The PDK used here is ASAP7 with modified .lib files: the timing, capacitance and power values were changed, while the .lef, .gds and wire RC files are unchanged. All results below are for the modified .lib, and differ from what the original PDK gives.

**config.mk**
```make
export PLATFORM = asap7
export DESIGN_NAME = branch_target_buffer
export DESIGN_NICKNAME = d
export VERILOG_FILES = /design/src/rtl/cpu_types_pkg.sv /design/src/rtl/branch_target_buffer.sv
export SDC_FILE = /design/constraint.sdc
export NUM_CORES = 2
export LEC_CHECK = 0
export BUFFER_PORTS_ARGS = -buffer_cell BUFx4_ASAP7_75t_R
export CORE_MARGIN = 1.2
export CORE_UTILIZATION = 37
export CORNER = TC
export CTS_BUF_LIST = BUFx16f_ASAP7_75t_R
export DETAILED_ROUTE_END_ITERATION = 8
export GPL_ROUTABILITY_DRIVEN = 1
export PLACE_DENSITY = 0.51
export SLEW_MARGIN = 5
export SYNTH_ARGS = -nofsm -noshare
export SYNTH_HDL_FRONTEND = slang
export SYNTH_SLANG_ARGS = --single-unit
export TC_NLDM_LIB_FILES = /design/modified/asap7sc7p5t_AO_RVT_TT_nldm_211120.lib /design/modified/asap7sc7p5t_INVBUF_RVT_TT_nldm_220122.lib /design/modified/asap7sc7p5t_OA_RVT_TT_nldm_211120.lib /design/modified/asap7sc7p5t_SIMPLE_RVT_TT_nldm_211120.lib /design/modified/asap7sc7p5t_SEQ_RVT_TT_nldm_220123.lib
```
**constraint.sdc**
```tcl
# times in ps, capacitances in fF
create_clock -name CLK -period 720 [get_ports CLK]
set_input_delay 108 -clock CLK [delete_from_list [all_inputs] [get_ports CLK]]
set_output_delay 108 -clock CLK [all_outputs]
set_load 3 [all_outputs]
```
**src/rtl/cpu_types_pkg.sv**
```systemverilog
// Shared CPU types plus the branch-target-buffer entry format and counter helpers.
package cpu_types_pkg;

    typedef logic [31:0] word_t;

    localparam int BTB_ENTRIES = 16;
    localparam int BTB_IDX_W   = $clog2(BTB_ENTRIES);
    localparam int BTB_TAG_W   = 32 - BTB_IDX_W - 2;

    typedef enum logic [1:0] {
        STRONG_NT = 2'b00,
        WEAK_NT   = 2'b01,
        WEAK_T    = 2'b10,
        STRONG_T  = 2'b11
    } bpctr_t;

    // Tag field is sized for the default entry count.
    typedef struct packed {
        logic                 valid;
        logic [BTB_TAG_W-1:0] tag;
        word_t                target;
        bpctr_t               ctr;
    } btb_entry_t;

    function automatic bpctr_t sat_inc(input bpctr_t c);
        return (c == STRONG_T) ? STRONG_T : bpctr_t'(c + 2'd1);
    endfunction

    function automatic bpctr_t sat_dec(input bpctr_t c);
        return (c == STRONG_NT) ? STRONG_NT : bpctr_t'(c - 2'd1);
    endfunction

endpackage

```
**src/rtl/branch_target_buffer.sv**
```systemverilog
// Direct-mapped BTB with 2-bit saturating counters: combinational fetch-side lookup,
// registered resolve-side update, and a running mispredict counter.
module branch_target_buffer
    import cpu_types_pkg::*;
#(
    parameter int ENTRIES = BTB_ENTRIES
) (
    input  logic  CLK,
    input  logic  nRST,
    input  word_t fetch_pc,
    output logic  pred_taken,
    output word_t pred_next,
    input  logic  upd_en,
    input  word_t upd_pc,
    input  logic  upd_taken,
    input  word_t upd_target,
    input  logic  upd_mispredict,
    output word_t mispredict_cnt
);

    localparam int IDX_W = $clog2(ENTRIES);
    localparam int TAG_W = 32 - IDX_W - 2;

    generate
        if (TAG_W != BTB_TAG_W) begin : g_bad_size
            $error("btb_entry_t tag width does not match ENTRIES");
        end
    endgenerate

    btb_entry_t r_btb [ENTRIES];
    word_t      r_mispredict_cnt;

    logic [IDX_W-1:0] w_f_idx;
    logic [TAG_W-1:0] w_f_tag;
    logic             w_f_hit;
    logic [IDX_W-1:0] w_u_idx;
    logic [TAG_W-1:0] w_u_tag;
    logic             w_u_hit;

    assign w_f_idx = fetch_pc[IDX_W+1:2];
    assign w_f_tag = fetch_pc[31:IDX_W+2];
    assign w_u_idx = upd_pc[IDX_W+1:2];
    assign w_u_tag = upd_pc[31:IDX_W+2];
    assign w_u_hit = r_btb[w_u_idx].valid && (r_btb[w_u_idx].tag == w_u_tag);

    // Lookup reads the array directly, so a same-cycle update is seen only next cycle.
    always_comb begin
        w_f_hit    = r_btb[w_f_idx].valid && (r_btb[w_f_idx].tag == w_f_tag);
        pred_taken = w_f_hit && r_btb[w_f_idx].ctr[1];
        pred_next  = pred_taken ? r_btb[w_f_idx].target : fetch_pc + 32'd4;
    end

    always_ff @(posedge CLK or negedge nRST) begin
        if (!nRST) begin
            for (int i = 0; i < ENTRIES; i++) begin
                r_btb[i] <= '{valid: 1'b0, tag: '0, target: '0, ctr: WEAK_NT};
            end
            r_mispredict_cnt <= '0;
        end else if (upd_en) begin
            if (w_u_hit) begin
                if (upd_taken) begin
                    r_btb[w_u_idx].ctr    <= sat_inc(r_btb[w_u_idx].ctr);
                    r_btb[w_u_idx].target <= upd_target;
                end else begin
                    r_btb[w_u_idx].ctr <= sat_dec(r_btb[w_u_idx].ctr);
                end
            end else if (upd_taken) begin
                r_btb[w_u_idx] <= '{valid: 1'b1, tag: w_u_tag, target: upd_target, ctr: WEAK_T};
            end
            if (upd_mispredict) begin
                r_mispredict_cnt <= r_mispredict_cnt + 32'd1;
            end
        end
    end

    assign mispredict_cnt = r_mispredict_cnt;

endmodule

```
**asap7_excerpts/config.mk**
```make
# Excerpt of asap7/config.mk
# A value set with ?= is a default, which the design's own settings replace.
export DONT_USE_CELLS          = *x1p*_ASAP7* *xp*_ASAP7*
export DONT_USE_CELLS          += SDF* ICG*
export IO_PLACER_H             ?= M4
export IO_PLACER_V             ?= M5
export PLACE_DENSITY ?= 0.60
export MIN_ROUTING_LAYER       ?= M2
export MIN_CLK_ROUTING_LAYER   ?= M4
export MAX_ROUTING_LAYER       ?= M7
```
**asap7_excerpts/tech.lef**
```lef
# Excerpt of asap7/lef/asap7_tech_1x_201209.lef
LAYER M1
  TYPE ROUTING ;
  DIRECTION VERTICAL ;
  PITCH 0.036 ;
  WIDTH 0.018 ;
END M1
LAYER M2
  TYPE ROUTING ;
  DIRECTION HORIZONTAL ;
  WIDTH 0.018 ;
  PITCH 0.045 0.036 ;
END M2
LAYER M3
  TYPE ROUTING ;
  DIRECTION VERTICAL ;
  PITCH 0.036 ;
  WIDTH 0.018 ;
END M3
LAYER M4
  TYPE ROUTING ;
  DIRECTION HORIZONTAL ;
  PITCH 0.048 ;
  WIDTH 0.024 ;
END M4
LAYER M5
  TYPE ROUTING ;
  DIRECTION VERTICAL ;
  PITCH 0.048 ;
  WIDTH 0.024 ;
END M5
LAYER M6
  TYPE ROUTING ;
  DIRECTION HORIZONTAL ;
  PITCH 0.064 ;
  WIDTH 0.032 ;
END M6
LAYER M7
  TYPE ROUTING ;
  DIRECTION VERTICAL ;
  PITCH 0.064 ;
  WIDTH 0.032 ;
  TYPE ROUTING ;
  DIRECTION VERTICAL ;
END M7
# Excerpt of asap7/lef/asap7sc7p5t_28_R_1x_220121a.lef
SITE asap7sc7p5t
  CLASS CORE ;
  SIZE 0.054 BY 0.270 ;
END asap7sc7p5t
```
**asap7_excerpts/setRC.tcl**
```tcl
# Excerpt of asap7/setRC.tcl
# kohm/um and fF/um, for estimates until the routed wires are extracted.
set_layer_rc -layer M2 -resistance 4.62311E-02 -capacitance 1.84542E-01
set_layer_rc -layer M3 -resistance 3.63251E-02 -capacitance 1.53955E-01
set_layer_rc -layer M4 -resistance 2.03083E-02 -capacitance 1.89434E-01
set_layer_rc -layer M5 -resistance 1.93005E-02 -capacitance 1.71593E-01
set_layer_rc -layer M6 -resistance 1.18619E-02 -capacitance 1.76146E-01
set_layer_rc -layer M7 -resistance 1.25311E-02 -capacitance 1.47030E-01
set_wire_rc -signal -resistance 3.23151E-02 -capacitance 1.73323E-01
set_wire_rc -clock -resistance 5.13971E-02 -capacitance 1.44549E-01
```
**asap7_excerpts/modified/cells.lib**
```liberty
/* Modified .lib (not the original ASAP7 values) */
/* Excerpt of the modified library that the flow read. Cells: for some kinds of gate, the type with
   the most instances after synthesis. It also covers part of the worst setup path after layout.
   Delay tables are given for some arcs of that path, cut to the rows and columns near its slews and
   loads. Of an arc's conditions, only those that set its delay on the path are kept. The other
   tables are samples, cut to their first index points. All files have the units and conditions of
   the first. Other cells, attributes and tables are omitted. */
/* /design/modified/asap7sc7p5t_AO_RVT_TT_nldm_211120.lib (modified) */
library (asap7sc7p5t_AO_RVT_TT_nldm_211120) {
  delay_model : table_lookup;
  capacitive_load_unit (1,ff);
  leakage_power_unit : "1pW";
  time_unit : "1ps";
  voltage_unit : "1V";
  nom_voltage : 0.7;
  lu_table_template (delay_template_7x7_x1) {
    variable_1 : input_net_transition;
    variable_2 : total_output_net_capacitance;
  }
  power_lut_template (power_template_7x7_x1) {
    variable_1 : input_transition_time;
    variable_2 : total_output_net_capacitance;
  }
  cell (AO21x1_ASAP7_75t_R) {
    area : 0.08748;
    leakage_power () {
      value : 69.1598;
    }
    pin (Y) {
      direction : output;
      function : "(A1 * A2) + (B)";
      internal_power () {
        related_pin : "B";
        when : "(!A1 * !A2)";
        rise_power (power_template_7x7_x1) {
          index_1 ("5, 10, 20");
          index_2 ("0.72, 1.44, 2.88");
          values ( \
            "0.115222, 0.119844, 0.123627", \
            "0.11048, 0.11484, 0.118763", \
            "0.105833, 0.109508, 0.114458" \
          );
        }
      }
    }
    pin (A1) {
      direction : input;
      capacitance : 0.478181;
    }
    pin (A2) {
      direction : input;
      capacitance : 0.490217;
    }
    pin (B) {
      direction : input;
      capacitance : 0.490834;
    }
  }
  cell (AOI21x1_ASAP7_75t_R) {
    area : 0.11664;
    pin (Y) {
      direction : output;
      function : "(!A1 * !B) + (!A2 * !B)";
      timing () {
        related_pin : "B";
        timing_sense : negative_unate;
        timing_type : combinational;
        when : "(A1 * !A2)";
        cell_rise (delay_template_7x7_x1) {
          index_1 ("10, 20");
          index_2 ("1.44, 2.88");
          values ( \
            "22.6383, 31.4342", \
            "27.6016, 36.2966" \
          );
        }
      }
    }
    pin (A1) {
      direction : input;
      capacitance : 0.956767;
    }
    pin (A2) {
      direction : input;
      capacitance : 0.828429;
    }
    pin (B) {
      direction : input;
      capacitance : 0.975558;
    }
  }
}
/* /design/modified/asap7sc7p5t_INVBUF_RVT_TT_nldm_220122.lib (modified) */
library (asap7sc7p5t_INVBUF_RVT_TT_nldm_211120) {
  lu_table_template (delay_template_7x7_x1) {
    variable_1 : input_net_transition;
    variable_2 : total_output_net_capacitance;
  }
  cell (BUFx12_ASAP7_75t_R) {
    area : 0.23328;
    pin (Y) {
      direction : output;
      function : "A";
      timing () {
        related_pin : "A";
        timing_sense : positive_unate;
        timing_type : combinational;
        cell_fall (delay_template_7x7_x1) {
          index_1 ("5, 10, 20");
          index_2 ("23.04, 46.08, 92.16");
          values ( \
            "25.3993, 31.6428, 42.901", \
            "26.9023, 33.145, 44.4205", \
            "29.9185, 36.172, 47.4431" \
          );
        }
      }
    }
    pin (A) {
      direction : input;
      capacitance : 1.02334;
    }
  }
  cell (BUFx2_ASAP7_75t_R) {
    area : 0.0729;
    leakage_power () {
      value : 120.055;
    }
    pin (Y) {
      direction : output;
      function : "A";
    }
    pin (A) {
      direction : input;
      capacitance : 0.454137;
    }
  }
  cell (INVx1_ASAP7_75t_R) {
    area : 0.04374;
    leakage_power () {
      value : 24.0446;
    }
    pin (Y) {
      direction : output;
      function : "!A";
      timing () {
        related_pin : "A";
        timing_sense : negative_unate;
        timing_type : combinational;
        cell_rise (delay_template_7x7_x1) {
          index_1 ("5, 10");
          index_2 ("0.72, 1.44, 2.88");
          values ( \
            "6.90715, 9.84125, 15.5755", \
            "8.69936, 11.6159, 17.3129" \
          );
        }
      }
    }
    pin (A) {
      direction : input;
      capacitance : 0.694319;
    }
  }
}
/* /design/modified/asap7sc7p5t_OA_RVT_TT_nldm_211120.lib (modified) */
library (asap7sc7p5t_OA_RVT_TT_nldm_211120) {
  lu_table_template (delay_template_7x7_x1) {
    variable_1 : input_net_transition;
    variable_2 : total_output_net_capacitance;
  }
  power_lut_template (power_template_7x7_x1) {
    variable_1 : input_transition_time;
    variable_2 : total_output_net_capacitance;
  }
  cell (OA211x2_ASAP7_75t_R) {
    area : 0.11664;
    leakage_power () {
      value : 110.912;
    }
    pin (Y) {
      direction : output;
      function : "(A1 * B * C) + (A2 * B * C)";
      internal_power () {
        related_pin : "C";
        when : "(!A1 * A2 * B)";
        rise_power (power_template_7x7_x1) {
          index_1 ("5, 10, 20");
          index_2 ("1.44, 2.88");
          values ( \
            "0.175153, 0.180906", \
            "0.173318, 0.179201", \
            "0.172012, 0.177444" \
          );
        }
      }
    }
    pin (A1) {
      direction : input;
      capacitance : 0.600353;
    }
    pin (A2) {
      direction : input;
      capacitance : 0.635797;
    }
    pin (B) {
      direction : input;
      capacitance : 0.484389;
    }
    pin (C) {
      direction : input;
      capacitance : 0.497478;
    }
  }
  cell (OA33x2_ASAP7_75t_R) {
    area : 0.1458;
    pin (Y) {
      direction : output;
      function : "(A1 * B1) + (A1 * B2) + (A1 * B3) + (A2 * B1) + (A2 * B2) + (A2 * B3) + (A3 * B1) + (A3 * B2) + (A3 * B3)";
      timing () {
        related_pin : "A3";
        timing_sense : positive_unate;
        timing_type : combinational;
        when : "(!A1 * !A2 * B1 * !B2 * !B3)";
        cell_rise (delay_template_7x7_x1) {
          index_1 ("20, 40");
          index_2 ("1.44, 2.88");
          values ( \
            "27.0977, 30.7365", \
            "31.2692, 34.8988" \
          );
        }
      }
    }
    pin (A1) {
      direction : input;
      capacitance : 0.634376;
    }
    pin (A2) {
      direction : input;
      capacitance : 0.597571;
    }
    pin (A3) {
      direction : input;
      capacitance : 0.677042;
    }
    pin (B1) {
      direction : input;
      capacitance : 0.6751;
    }
    pin (B2) {
      direction : input;
      capacitance : 0.651257;
    }
    pin (B3) {
      direction : input;
      capacitance : 0.719634;
    }
  }
}
/* /design/modified/asap7sc7p5t_SIMPLE_RVT_TT_nldm_211120.lib (modified) */
library (asap7sc7p5t_SIMPLE_RVT_TT_nldm_211120) {
  lu_table_template (delay_template_7x7_x1) {
    variable_1 : input_net_transition;
    variable_2 : total_output_net_capacitance;
  }
  cell (AND2x2_ASAP7_75t_R) {
    area : 0.08748;
    leakage_power () {
      value : 94.3652;
    }
    pin (Y) {
      direction : output;
      function : "(A * B)";
    }
    pin (A) {
      direction : input;
      capacitance : 0.589658;
    }
    pin (B) {
      direction : input;
      capacitance : 0.642113;
    }
  }
  cell (AND3x1_ASAP7_75t_R) {
    area : 0.08748;
    pin (Y) {
      direction : output;
      function : "(A * B * C)";
      timing () {
        related_pin : "B";
        timing_sense : positive_unate;
        timing_type : combinational;
        cell_rise (delay_template_7x7_x1) {
          index_1 ("20, 40, 80");
          index_2 ("1.44, 2.88, 5.76");
          values ( \
            "25.8685, 31.4099, 41.5704", \
            "29.3268, 34.9526, 45.1743", \
            "34.3689, 40.1003, 50.4758" \
          );
        }
      }
    }
    pin (A) {
      direction : input;
      capacitance : 0.719501;
    }
    pin (B) {
      direction : input;
      capacitance : 0.674678;
    }
    pin (C) {
      direction : input;
      capacitance : 0.673794;
    }
  }
  cell (MAJx2_ASAP7_75t_R) {
    area : 0.13122;
    leakage_power () {
      value : 159.279;
    }
    pin (Y) {
      direction : output;
      function : "(A * B) + (A * C) + (B * C)";
      timing () {
        related_pin : "A";
        timing_sense : positive_unate;
        timing_type : combinational;
        cell_rise (delay_template_7x7_x1) {
          index_1 ("5, 10");
          index_2 ("1.44, 2.88");
          values ( \
            "30.093, 35.4329", \
            "32.1414, 37.4707" \
          );
        }
      }
    }
    pin (A) {
      direction : input;
      capacitance : 0.639451;
    }
    pin (B) {
      direction : input;
      capacitance : 1.20665;
    }
    pin (C) {
      direction : input;
      capacitance : 1.02614;
    }
  }
  cell (NAND2x1_ASAP7_75t_R) {
    area : 0.08748;
    leakage_power () {
      value : 72.076;
    }
    pin (Y) {
      direction : output;
      function : "(!A) + (!B)";
      timing () {
        related_pin : "A";
        timing_sense : negative_unate;
        timing_type : combinational;
        cell_rise (delay_template_7x7_x1) {
          index_1 ("5, 10, 20");
          index_2 ("0.72, 1.44");
          values ( \
            "15.1506, 19.4783", \
            "17.655, 22.1248", \
            "22.996, 27.3816" \
          );
        }
      }
    }
    pin (A) {
      direction : input;
      capacitance : 0.910968;
    }
    pin (B) {
      direction : input;
      capacitance : 0.911105;
    }
  }
  cell (NOR2x1_ASAP7_75t_R) {
    area : 0.08748;
    leakage_power () {
      value : 72.2153;
    }
    pin (Y) {
      direction : output;
      function : "(!A * !B)";
      timing () {
        related_pin : "A";
        timing_sense : negative_unate;
        timing_type : combinational;
        cell_fall (delay_template_7x7_x1) {
          index_1 ("20, 40, 80");
          index_2 ("0.72, 1.44, 2.88");
          values ( \
            "15.7101, 18.8908, 24.4918", \
            "20.8256, 25.2884, 32.2747", \
            "28.1594, 33.8198, 43.4682" \
          );
        }
      }
    }
    pin (A) {
      direction : input;
      capacitance : 1.23167;
    }
    pin (B) {
      direction : input;
      capacitance : 1.25113;
    }
  }
  cell (OR2x2_ASAP7_75t_R) {
    area : 0.08748;
    pin (Y) {
      direction : output;
      function : "(A) + (B)";
      timing () {
        related_pin : "B";
        timing_sense : positive_unate;
        timing_type : combinational;
        cell_fall (delay_template_7x7_x1) {
          index_1 ("10, 20");
          index_2 ("1.44, 2.88");
          values ( \
            "30.6053, 34.9536", \
            "34.6986, 39.0475" \
          );
        }
      }
    }
    pin (A) {
      direction : input;
      capacitance : 0.405374;
    }
    pin (B) {
      direction : input;
      capacitance : 0.416611;
    }
  }
  cell (OR3x1_ASAP7_75t_R) {
    area : 0.08748;
    leakage_power () {
      value : 43.4661;
    }
    pin (Y) {
      direction : output;
      function : "(A) + (B) + (C)";
    }
    pin (A) {
      direction : input;
      capacitance : 0.473207;
    }
    pin (B) {
      direction : input;
      capacitance : 0.44245;
    }
    pin (C) {
      direction : input;
      capacitance : 0.442678;
    }
  }
  cell (TIEHIx1_ASAP7_75t_R) {
    area : 0.04374;
    leakage_power () {
      value : 0.605015;
    }
    pin (H) {
      direction : output;
      function : "1";
    }
  }
  cell (XNOR2x2_ASAP7_75t_R) {
    area : 0.16038;
    leakage_power () {
      value : 163.211;
    }
    pin (Y) {
      direction : output;
      function : "(A * B) + (!A * !B)";
      timing () {
        related_pin : "A";
        timing_sense : positive_unate;
        timing_type : combinational;
        when : "B";
        cell_rise (delay_template_7x7_x1) {
          index_1 ("5, 10, 20");
          index_2 ("1.44, 2.88, 5.76");
          values ( \
            "18.5456, 21.6754, 27.0504", \
            "19.5234, 22.6529, 28.0289", \
            "21.4274, 24.5464, 29.9024" \
          );
        }
      }
    }
    pin (A) {
      direction : input;
      capacitance : 0.855936;
    }
    pin (B) {
      direction : input;
      capacitance : 0.827506;
    }
  }
}
/* /design/modified/asap7sc7p5t_SEQ_RVT_TT_nldm_220123.lib (modified) */
library (asap7sc7p5t_SEQ_RVT_TT_nldm_220123) {
  lu_table_template (delay_template_7x7) {
    variable_1 : input_net_transition;
    variable_2 : total_output_net_capacitance;
  }
  power_lut_template (passive_power_template_7x1) {
    variable_1 : input_transition_time;
  }
  cell (DFFASRHQNx1_ASAP7_75t_R) {
    area : 0.37908;
    leakage_power () {
      value : 199.103;
    }
    pin (QN) {
      direction : output;
      function : "IQN";
      timing () {
        related_pin : "CLK";
        timing_sense : non_unate;
        timing_type : rising_edge;
        cell_rise (delay_template_7x7) {
          index_1 ("5, 10, 20");
          index_2 ("0.72, 1.44");
          values ( \
            "50.7731, 55.9079", \
            "52.4806, 57.6136", \
            "55.8024, 60.9526" \
          );
        }
      }
    }
    pin (CLK) {
      direction : input;
      capacitance : 0.462899;
      internal_power () {
        when : "(!D * !RESETN * !SETN * !QN)";
        rise_power (passive_power_template_7x1) {
          index_1 ("5, 10");
          values ( \
            "0.277695, 0.274672" \
          );
        }
      }
    }
    pin (D) {
      direction : input;
      capacitance : 0.561679;
    }
    pin (RESETN) {
      direction : input;
      capacitance : 0.73979;
    }
    pin (SETN) {
      direction : input;
      capacitance : 1.07945;
    }
    ff (IQN,IQNN) {
      clear : "!SETN";
      clocked_on : "CLK";
      next_state : "!D";
      preset : "!RESETN";
    }
  }
}
```
Results with the modified .lib:
Word level (Yosys, flattened, before mapping)
Index checks and enable logic that the tools add are counted.
{"block": "totals", "in_bits": 101, "ff_bits": 1008, "wordCells": 107, "output_inout_bits": 65}
{"block": "classes", "n_bitwise": 2, "add_sub_neg": 4, "order_cmp": 3, "eq_ne": 3, "mux": 22, "reduce_logical": 8}
{"cell": "976-bit bitwise mux", "n": 4}
{"cell": "976-bit 2-to-1 mux", "n": 3}
{"cell": "61-bit demux with 4-bit select", "n": 3}
{"cell": "61-bit binary-select mux with 4-bit select", "n": 2}
{"cell": "61-bit 2-to-1 mux", "n": 5}
{"cell": "26-bit == test", "n": 2}
{"cell": "34-bit 2-to-1 mux", "n": 1}
{"cell": "32-bit by 1-bit adder with 32-bit output, second input constant", "n": 1}
{"cell": "32-bit by 3-bit adder with 32-bit output, second input constant", "n": 1}
{"cell": "32-bit 2-to-1 mux", "n": 1}
{"cell": "5-bit greater-or-equal comparator, second input constant", "n": 2}
{"cell": "4-bit NOT with 5-bit output", "n": 2}
{"cell": "2-bit 2-to-1 mux", "n": 3}
{"cell": "5-bit by 1-bit less-than comparator with 1-bit output, second input constant", "n": 1}
{"cell": "1-bit logical AND", "n": 4}
{"cell": "2-bit AND reduction", "n": 2}
{"cell": "2-bit by 1-bit adder with 2-bit output, second input constant", "n": 1}
{"cell": "2-bit == test, second input constant", "n": 1}
{"cell": "2-bit zero test", "n": 1}
{"cell": "2-bit nonzero test", "n": 1}
{"cell": "2-bit by 1-bit subtractor with 2-bit output, second input constant", "n": 1}

Depth between registers and ports, before layout
{"block": "logic_depth", "word_depth": 10, "depth_mapped": 17, "depth_no_buf": 10}

Least setup slack after synthesis
Ideal clock, no wire load.
{"block": "synth_timing", "path_type": "input port to output port", "start": "input fetch_pc[2]", "end": "output pred_next[16]", "arrival_time_ps": 538.0, "path_stages": 15, "slack_ps": 74.0, "cell_sequence": "BUFx2 BUFx2 BUFx2 AND2x2 AO21x1 AOI22x1 AND3x1 OA33x2 AND5x1 AND3x1 AND5x1 BUFx2 BUFx3 NOR2x1 AO21x1"}
{"block": "synth_via", "elab_chain_cells": 8}
{"element": "from (decl)", "line_no": "branch_target_buffer.sv:10", "rtl": "input word_t fetch_pc,"}
{"element": "4-bit NOT with 5-bit output (implied by the code)", "line_no": "branch_target_buffer.sv:48, branch_target_buffer.sv:49, branch_target_buffer.sv:50"}
{"element": "61-bit binary-select mux with 4-bit select", "line_no": "branch_target_buffer.sv:48, branch_target_buffer.sv:49, branch_target_buffer.sv:50"}
{"element": "61-bit 2-to-1 mux (implied by the code) (2 in a row)", "line_no": "branch_target_buffer.sv:50", "rtl": "pred_next = pred_taken ? r_btb[w_f_idx].target : fetch_pc + 32'd4;"}
{"element": "26-bit == test", "line_no": "branch_target_buffer.sv:48", "rtl": "w_f_hit = r_btb[w_f_idx].valid && (r_btb[w_f_idx].tag == w_f_tag);"}
{"element": "1-bit logical AND", "line_no": "branch_target_buffer.sv:48"}
{"element": "1-bit logical AND", "line_no": "branch_target_buffer.sv:49", "rtl": "pred_taken = w_f_hit && r_btb[w_f_idx].ctr[1];"}
{"element": "32-bit 2-to-1 mux *", "line_no": "branch_target_buffer.sv:50"}
{"element": "to (decl)", "line_no": "branch_target_buffer.sv:12", "rtl": "output word_t pred_next,"}
Every way passes the cells marked *; elsewhere a longest branch is shown, timed or not. The select of a mux whose other input is x is not followed.

Worst setup path in the final report
{"block": "layout_timing", "start": "input fetch_pc[2]", "end": "output pred_next[26]"}
The elaborated chain is that of the path after synthesis.

Cells and area after synthesis, for the excerpt's cell types
{"cell_type": "AO21x1", "n": 1206, "area_um2": 105.501}
{"cell_type": "DFFASRHQNx1", "n": 1008, "area_um2": 382.113}
{"cell_type": "NAND2x1", "n": 612, "area_um2": 53.538}
{"cell_type": "NOR2x1", "n": 573, "area_um2": 50.126}
{"cell_type": "INVx1", "n": 554, "area_um2": 24.232}
{"cell_type": "BUFx2", "n": 551, "area_um2": 40.168}
{"cell_type": "OA211x2", "n": 531, "area_um2": 61.936}
{"cell_type": "AOI21x1", "n": 438, "area_um2": 51.088}
{"cell_type": "OR3x1", "n": 248, "area_um2": 21.695}
{"cell_type": "AND2x2", "n": 170, "area_um2": 14.872}
{"cell_type": "AND3x1", "n": 118, "area_um2": 10.323}
{"cell_type": "XNOR2x2", "n": 69, "area_um2": 11.066}
{"cell_type": "OR2x2", "n": 61, "area_um2": 5.336}
{"cell_type": "OA33x2", "n": 19, "area_um2": 2.770}
{"cell_type": "MAJx2", "n": 2, "area_um2": 0.262}
{"cell_type": "TIEHIx1", "n": 1, "area_um2": 0.044}
{"cell_type": "other types (31)", "n": 457, "area_um2": 54.529}
{"cell_type": "all cells", "n": 6618, "area_um2": 889.599}

Slew, load and delay along the final worst setup path
Loads are pin plus wire capacitance. Wire resistance can move a delay away from a plain table lookup.
{"block": "layout_path_start", "path_type": "input port to output port", "port_arrival_ps": 108.0}
{"cell_type": "BUFx12", "pins": "A->Y", "edge_in_out": "fall->fall", "input_wire_delay_ps": 0.1, "in_slew_ps": 0.4, "fanout": 16, "output_load_fF": 23.17, "cell_delay_ps": 19.7}
{"cell_type": "BUFx12f", "pins": "A->Y", "edge_in_out": "fall->fall", "input_wire_delay_ps": 10.6, "in_slew_ps": 38.7, "fanout": 21, "output_load_fF": 27.24, "cell_delay_ps": 22.3}
{"cell_type": "BUFx3", "pins": "A->Y", "edge_in_out": "fall->fall", "input_wire_delay_ps": 24.9, "in_slew_ps": 79.1, "fanout": 7, "output_load_fF": 5.45, "cell_delay_ps": 34.8}
{"cell_type": "OR2x2", "pins": "B->Y", "edge_in_out": "fall->fall", "input_wire_delay_ps": 0.4, "in_slew_ps": 16.2, "fanout": 1, "output_load_fF": 0.67, "cell_delay_ps": 30.8}
{"cell_type": "OA211x2", "pins": "C->Y", "edge_in_out": "fall->fall", "input_wire_delay_ps": 0.1, "in_slew_ps": 11.4, "fanout": 1, "output_load_fF": 1.00, "cell_delay_ps": 36.0}
{"cell_type": "AOI21x1", "pins": "B->Y", "edge_in_out": "fall->rise", "input_wire_delay_ps": 0.1, "in_slew_ps": 13.1, "fanout": 1, "output_load_fF": 1.54, "cell_delay_ps": 24.7}
{"cell_type": "AND3x1", "pins": "B->Y", "edge_in_out": "rise->rise", "input_wire_delay_ps": 0.3, "in_slew_ps": 32.7, "fanout": 2, "output_load_fF": 2.63, "cell_delay_ps": 32.4}
{"cell_type": "OA33x2", "pins": "A3->Y", "edge_in_out": "rise->rise", "input_wire_delay_ps": 0.6, "in_slew_ps": 25.8, "fanout": 1, "output_load_fF": 0.68, "cell_delay_ps": 26.4}
{"cell_type": "AND5x1", "pins": "D->Y", "edge_in_out": "rise->rise", "input_wire_delay_ps": 0.1, "in_slew_ps": 10.0, "fanout": 2, "output_load_fF": 2.07, "cell_delay_ps": 39.6}
{"cell_type": "AND3x1", "pins": "C->Y", "edge_in_out": "rise->rise", "input_wire_delay_ps": 0.2, "in_slew_ps": 23.9, "fanout": 1, "output_load_fF": 0.92, "cell_delay_ps": 23.7}
{"cell_type": "AND5x1", "pins": "E->Y", "edge_in_out": "rise->rise", "input_wire_delay_ps": 0.1, "in_slew_ps": 12.4, "fanout": 1, "output_load_fF": 1.20, "cell_delay_ps": 37.3}
{"cell_type": "BUFx6f", "pins": "A->Y", "edge_in_out": "rise->rise", "input_wire_delay_ps": 0.1, "in_slew_ps": 17.4, "fanout": 4, "output_load_fF": 8.21, "cell_delay_ps": 17.0}
{"cell_type": "BUFx3", "pins": "A->Y", "edge_in_out": "rise->rise", "input_wire_delay_ps": 4.8, "in_slew_ps": 20.8, "fanout": 17, "output_load_fF": 14.95, "cell_delay_ps": 30.7}
{"cell_type": "NOR2x1", "pins": "A->Y", "edge_in_out": "rise->fall", "input_wire_delay_ps": 4.1, "in_slew_ps": 43.9, "fanout": 1, "output_load_fF": 0.58, "cell_delay_ps": 20.6}
{"cell_type": "AO21x1", "pins": "B->Y", "edge_in_out": "fall->fall", "input_wire_delay_ps": 0.0, "in_slew_ps": 19.6, "fanout": 1, "output_load_fF": 0.62, "cell_delay_ps": 37.1}
{"cell_type": "BUFx4", "pins": "A->Y", "edge_in_out": "fall->fall", "input_wire_delay_ps": 0.1, "in_slew_ps": 14.9, "fanout": 1, "output_load_fF": 3.40, "cell_delay_ps": 24.7}
{"block": "layout_path_end", "arrival_time_ps": 612.9, "required_time_ps": 612.0, "slack_ps": -0.9}

Results with the modified .lib:
==> qor.yml <==
die:
  core_region_area_sq_um: 2394
  pin_count: 166
  fp-row-count: 181
  die_y_um: 51.43
  die_area_sq_um: 2645
  die_w_um: 51.43
  initial_utilization: 0.3717
synthesis:
  syn_area_sq_um: 889.6
  yosysWarnings: 1
  synthCells: 6618
  synth_seq_area_share: 0.4295
  synth_area_leader_cell: "DFFASRHQNx1"
  synth_ff_type: "DFFASRHQNx1"
  synthTopCellsByCount: "AO21x1 (1206), DFFASRHQNx1 (1008), NAND2x1 (612)"
  ys_ff_latch: 1008
  synth_cell_types: 47
  ys_async_sr_fraction: 1.000
  synth_top_area_frac: 0.4295
  synth.avg_cell_area_sq_um: 0.1344
  synthMostInstantiatedCell: "AO21x1"
  synth_area_leaders: "DFFASRHQNx1 (43%), AO21x1 (12%), OA211x2 (7.0%), NAND2x1 (6.0%), AOI21x1 (5.7%)"
cts:
  cts_root_buf: "BUFx16f"
  cts_tree: "done"
  postCtsHoldBufs: 0
  htreeDepth: 3
  clock_sinks: 1008
  path_clk_slew_ps: 11
  worstSkewPairLatency_ps: 78
  cts.path.max_buffers: 3
  cts_buffers: 71
setup_path:
  path_max_fanout: 21
  critPathKind: "primary input to output pin"
  r2r-end: "mispredict_cnt[26]"
  arrival_ps: 613
  r2r_start: "mispredict_cnt[1]"
  endpoint_kind: "output pin"
  cp-startpoint: "fetch_pc[2]"
  start_kind: "primary input"
  rr_worst_depth: 10
  critPathRequiredTime_ps: 612
  critPathCapture: "pred_next[26]"
  r2r_setup_slack_ps: 140
finish:
  area_growth_syn_to_layout_pct: 9.570
  final_area_sq_um: 974.7
  fin_nets: 7591
  n_antenna_cell: 0
  final_layout_size_suffix_gt1_frac: 0.2007
  post-route-util: 0.4072
power:
  vdd_drop_max_mv: 3.011
  p_comb_frac: 0.291
  power_density_nw_per_um2: 5517
  switching_share: 0.3230
  p_int_mw: 3.640
  p_total_mw: 5.377
  p_seq_frac: 0.464
  switchingPower_mw: 1.737
  p_leak_nw: 444.7
  clkPwrFrac: 0.245
global_route:
  grt_pass1_vias: 57120
  grt_first_pass_wirelength_mm: 39.36
  grtUsageTotal: 0.1231
  grt_start_max_net_pins: 113
  globalRouteOverflowTotal: 0
placed_design:
  gp_congestion: 0.5948
  dp_hpwl_mm: 17.73
  place_area_sq_um: 943.9
  io_buffers: 163
sta:
  report.final.slew_viol_count: 0
  finalHoldViolCount: 0
  fin_crit_sh: 1.001
  whs_ps: 44.98
  max_freq_ghz: 1.387
  fin_crit_ps: 720.9
  skew_ps: 11.66
  grt_setup_unrepaired: "yes"
  setup_viol: 1
  worst_slew_pin_slew_ps: 313.7
  slew_headroom: 0.01978
  final.setup.worst_slack_ps: -0.9000
worst_hold_path:
  hold_class: "primary input to asynchronous set/reset pin"
outcome:
  violations: "setup timing"
  status: "complete, but fails checks"
detailed_routing:
  drt-initial-drc-count: 1869
  ant_nets: 0
  avgRoutedWirePerCell_um: 3.513
  drtPass1Iterations: 6
  remaining_drc_errors: 0
  avgViaCountPerCell: 8.558
  wl_mm: 28.10
  vias: 68460
run:
  cap_violations: 0
routing by layer:
layer	share of wire	wire, um	GRT usage
M4	0.10	2948	0.02953
M5	0.024	662	0.01943
M2	0.39	11030	0.3071
M6	0	0	0
M3	0.48	13460	0.2464
M7	0	0	0
worst max-delay path, stage by stage:
cell and delay (ps):
BUFx12 20, BUFx12f 22, BUFx3 35, OR2x2 31, OA211x2 36, AOI21x1 25, AND3x1 32, OA33x2 26
AND5x1 40, AND3x1 24, AND5x1 37, BUFx6f 17, BUFx3 31, NOR2x1 21, AO21x1 37, BUFx4 25
registers in the layout, indices dropped and copies added, names as in the netlist:
name	flops
r_btb	976
mispredict_cnt	32
power groups by stage:
stage	logic, mW	registers [mW]	clock network (mW)
final	1.56	2.50	1.32
after global routing	1.64	2.52	1.38
after CTS	1.55	2.50	1.33
after detailed placement	1.54	2.52	0
after global placement	1.53	2.52	0
after floorplan	1.34	2.48	0
metrics by stage:
step / setup slack (ps) / instances / setup TNS (ps)
final: -0.9000 / 8000 / -0.9000
after global routing: -7.749 / 8000 / -36.09
after global placement: 9.699 / 7858 / 0
after CTS: 2.868 / 7988 / 0
after floorplan: 73.96 / 7625 / 0
after detailed placement: 12.30 / 7858 / 0
cells in the final DEF (no fill, tap or decap), types with 100 or more instances in the layout:
master and count:
AO21x1 1206, DFFASRHQNx1 1008, TIEHIx1 1008, NAND2x1 606, INVx1 584, NOR2x1 573, OA211x2 531, AOI21x1 438
OR3x1 248, AND2x2 170, BUFx3 164, BUFx4 160, AND3x1 113, BUFx6f 100
worst min-delay path by stage:
stage,cells after the start,end,slack [ps]
after floorplan,1,mispredict_cnt[26],73
after global placement,2,mispredict_cnt[31],74
after detailed placement,2,mispredict_cnt[31],73
after CTS,1,r_btb[706],25
after global routing,1,r_btb[706],36
final,1,r_btb[706],45
timing repair:
action                     4_1_cts  5_1_grt
setup buffers                    0        7
resized for setup                0       32
setup endpoints to repair        0       26
logic make-up after synthesis:
family / after synthesis / synth area share
adder cells (fa/ha/maj): 2 / 0.0002950
AND/OR/NAND/NOR: 1878 / 0.1888
other: 1 / 0.00004917
XOR/XNOR: 76 / 0.01370
buffers and inverters: 1205 / 0.08314
flip-flops: 1008 / 0.4295
AO/OA/AOI/OAI: 2448 / 0.2845
final cells by class:
type / count / area [sq um]
clock buffers: 71 / 22.77
clock inverters: 59 / 4.972
fillers: 11990 / 1419
inverters: 556 / 24.61
multi-input cells: 4404 / 433.9
flip-flops and latches: 1008 / 382.1
well taps: 453 / 13.21
tie cells: 1008 / 44.09
repair buffers: 441 / 49.05
Power figures use the tool's default switching activity.
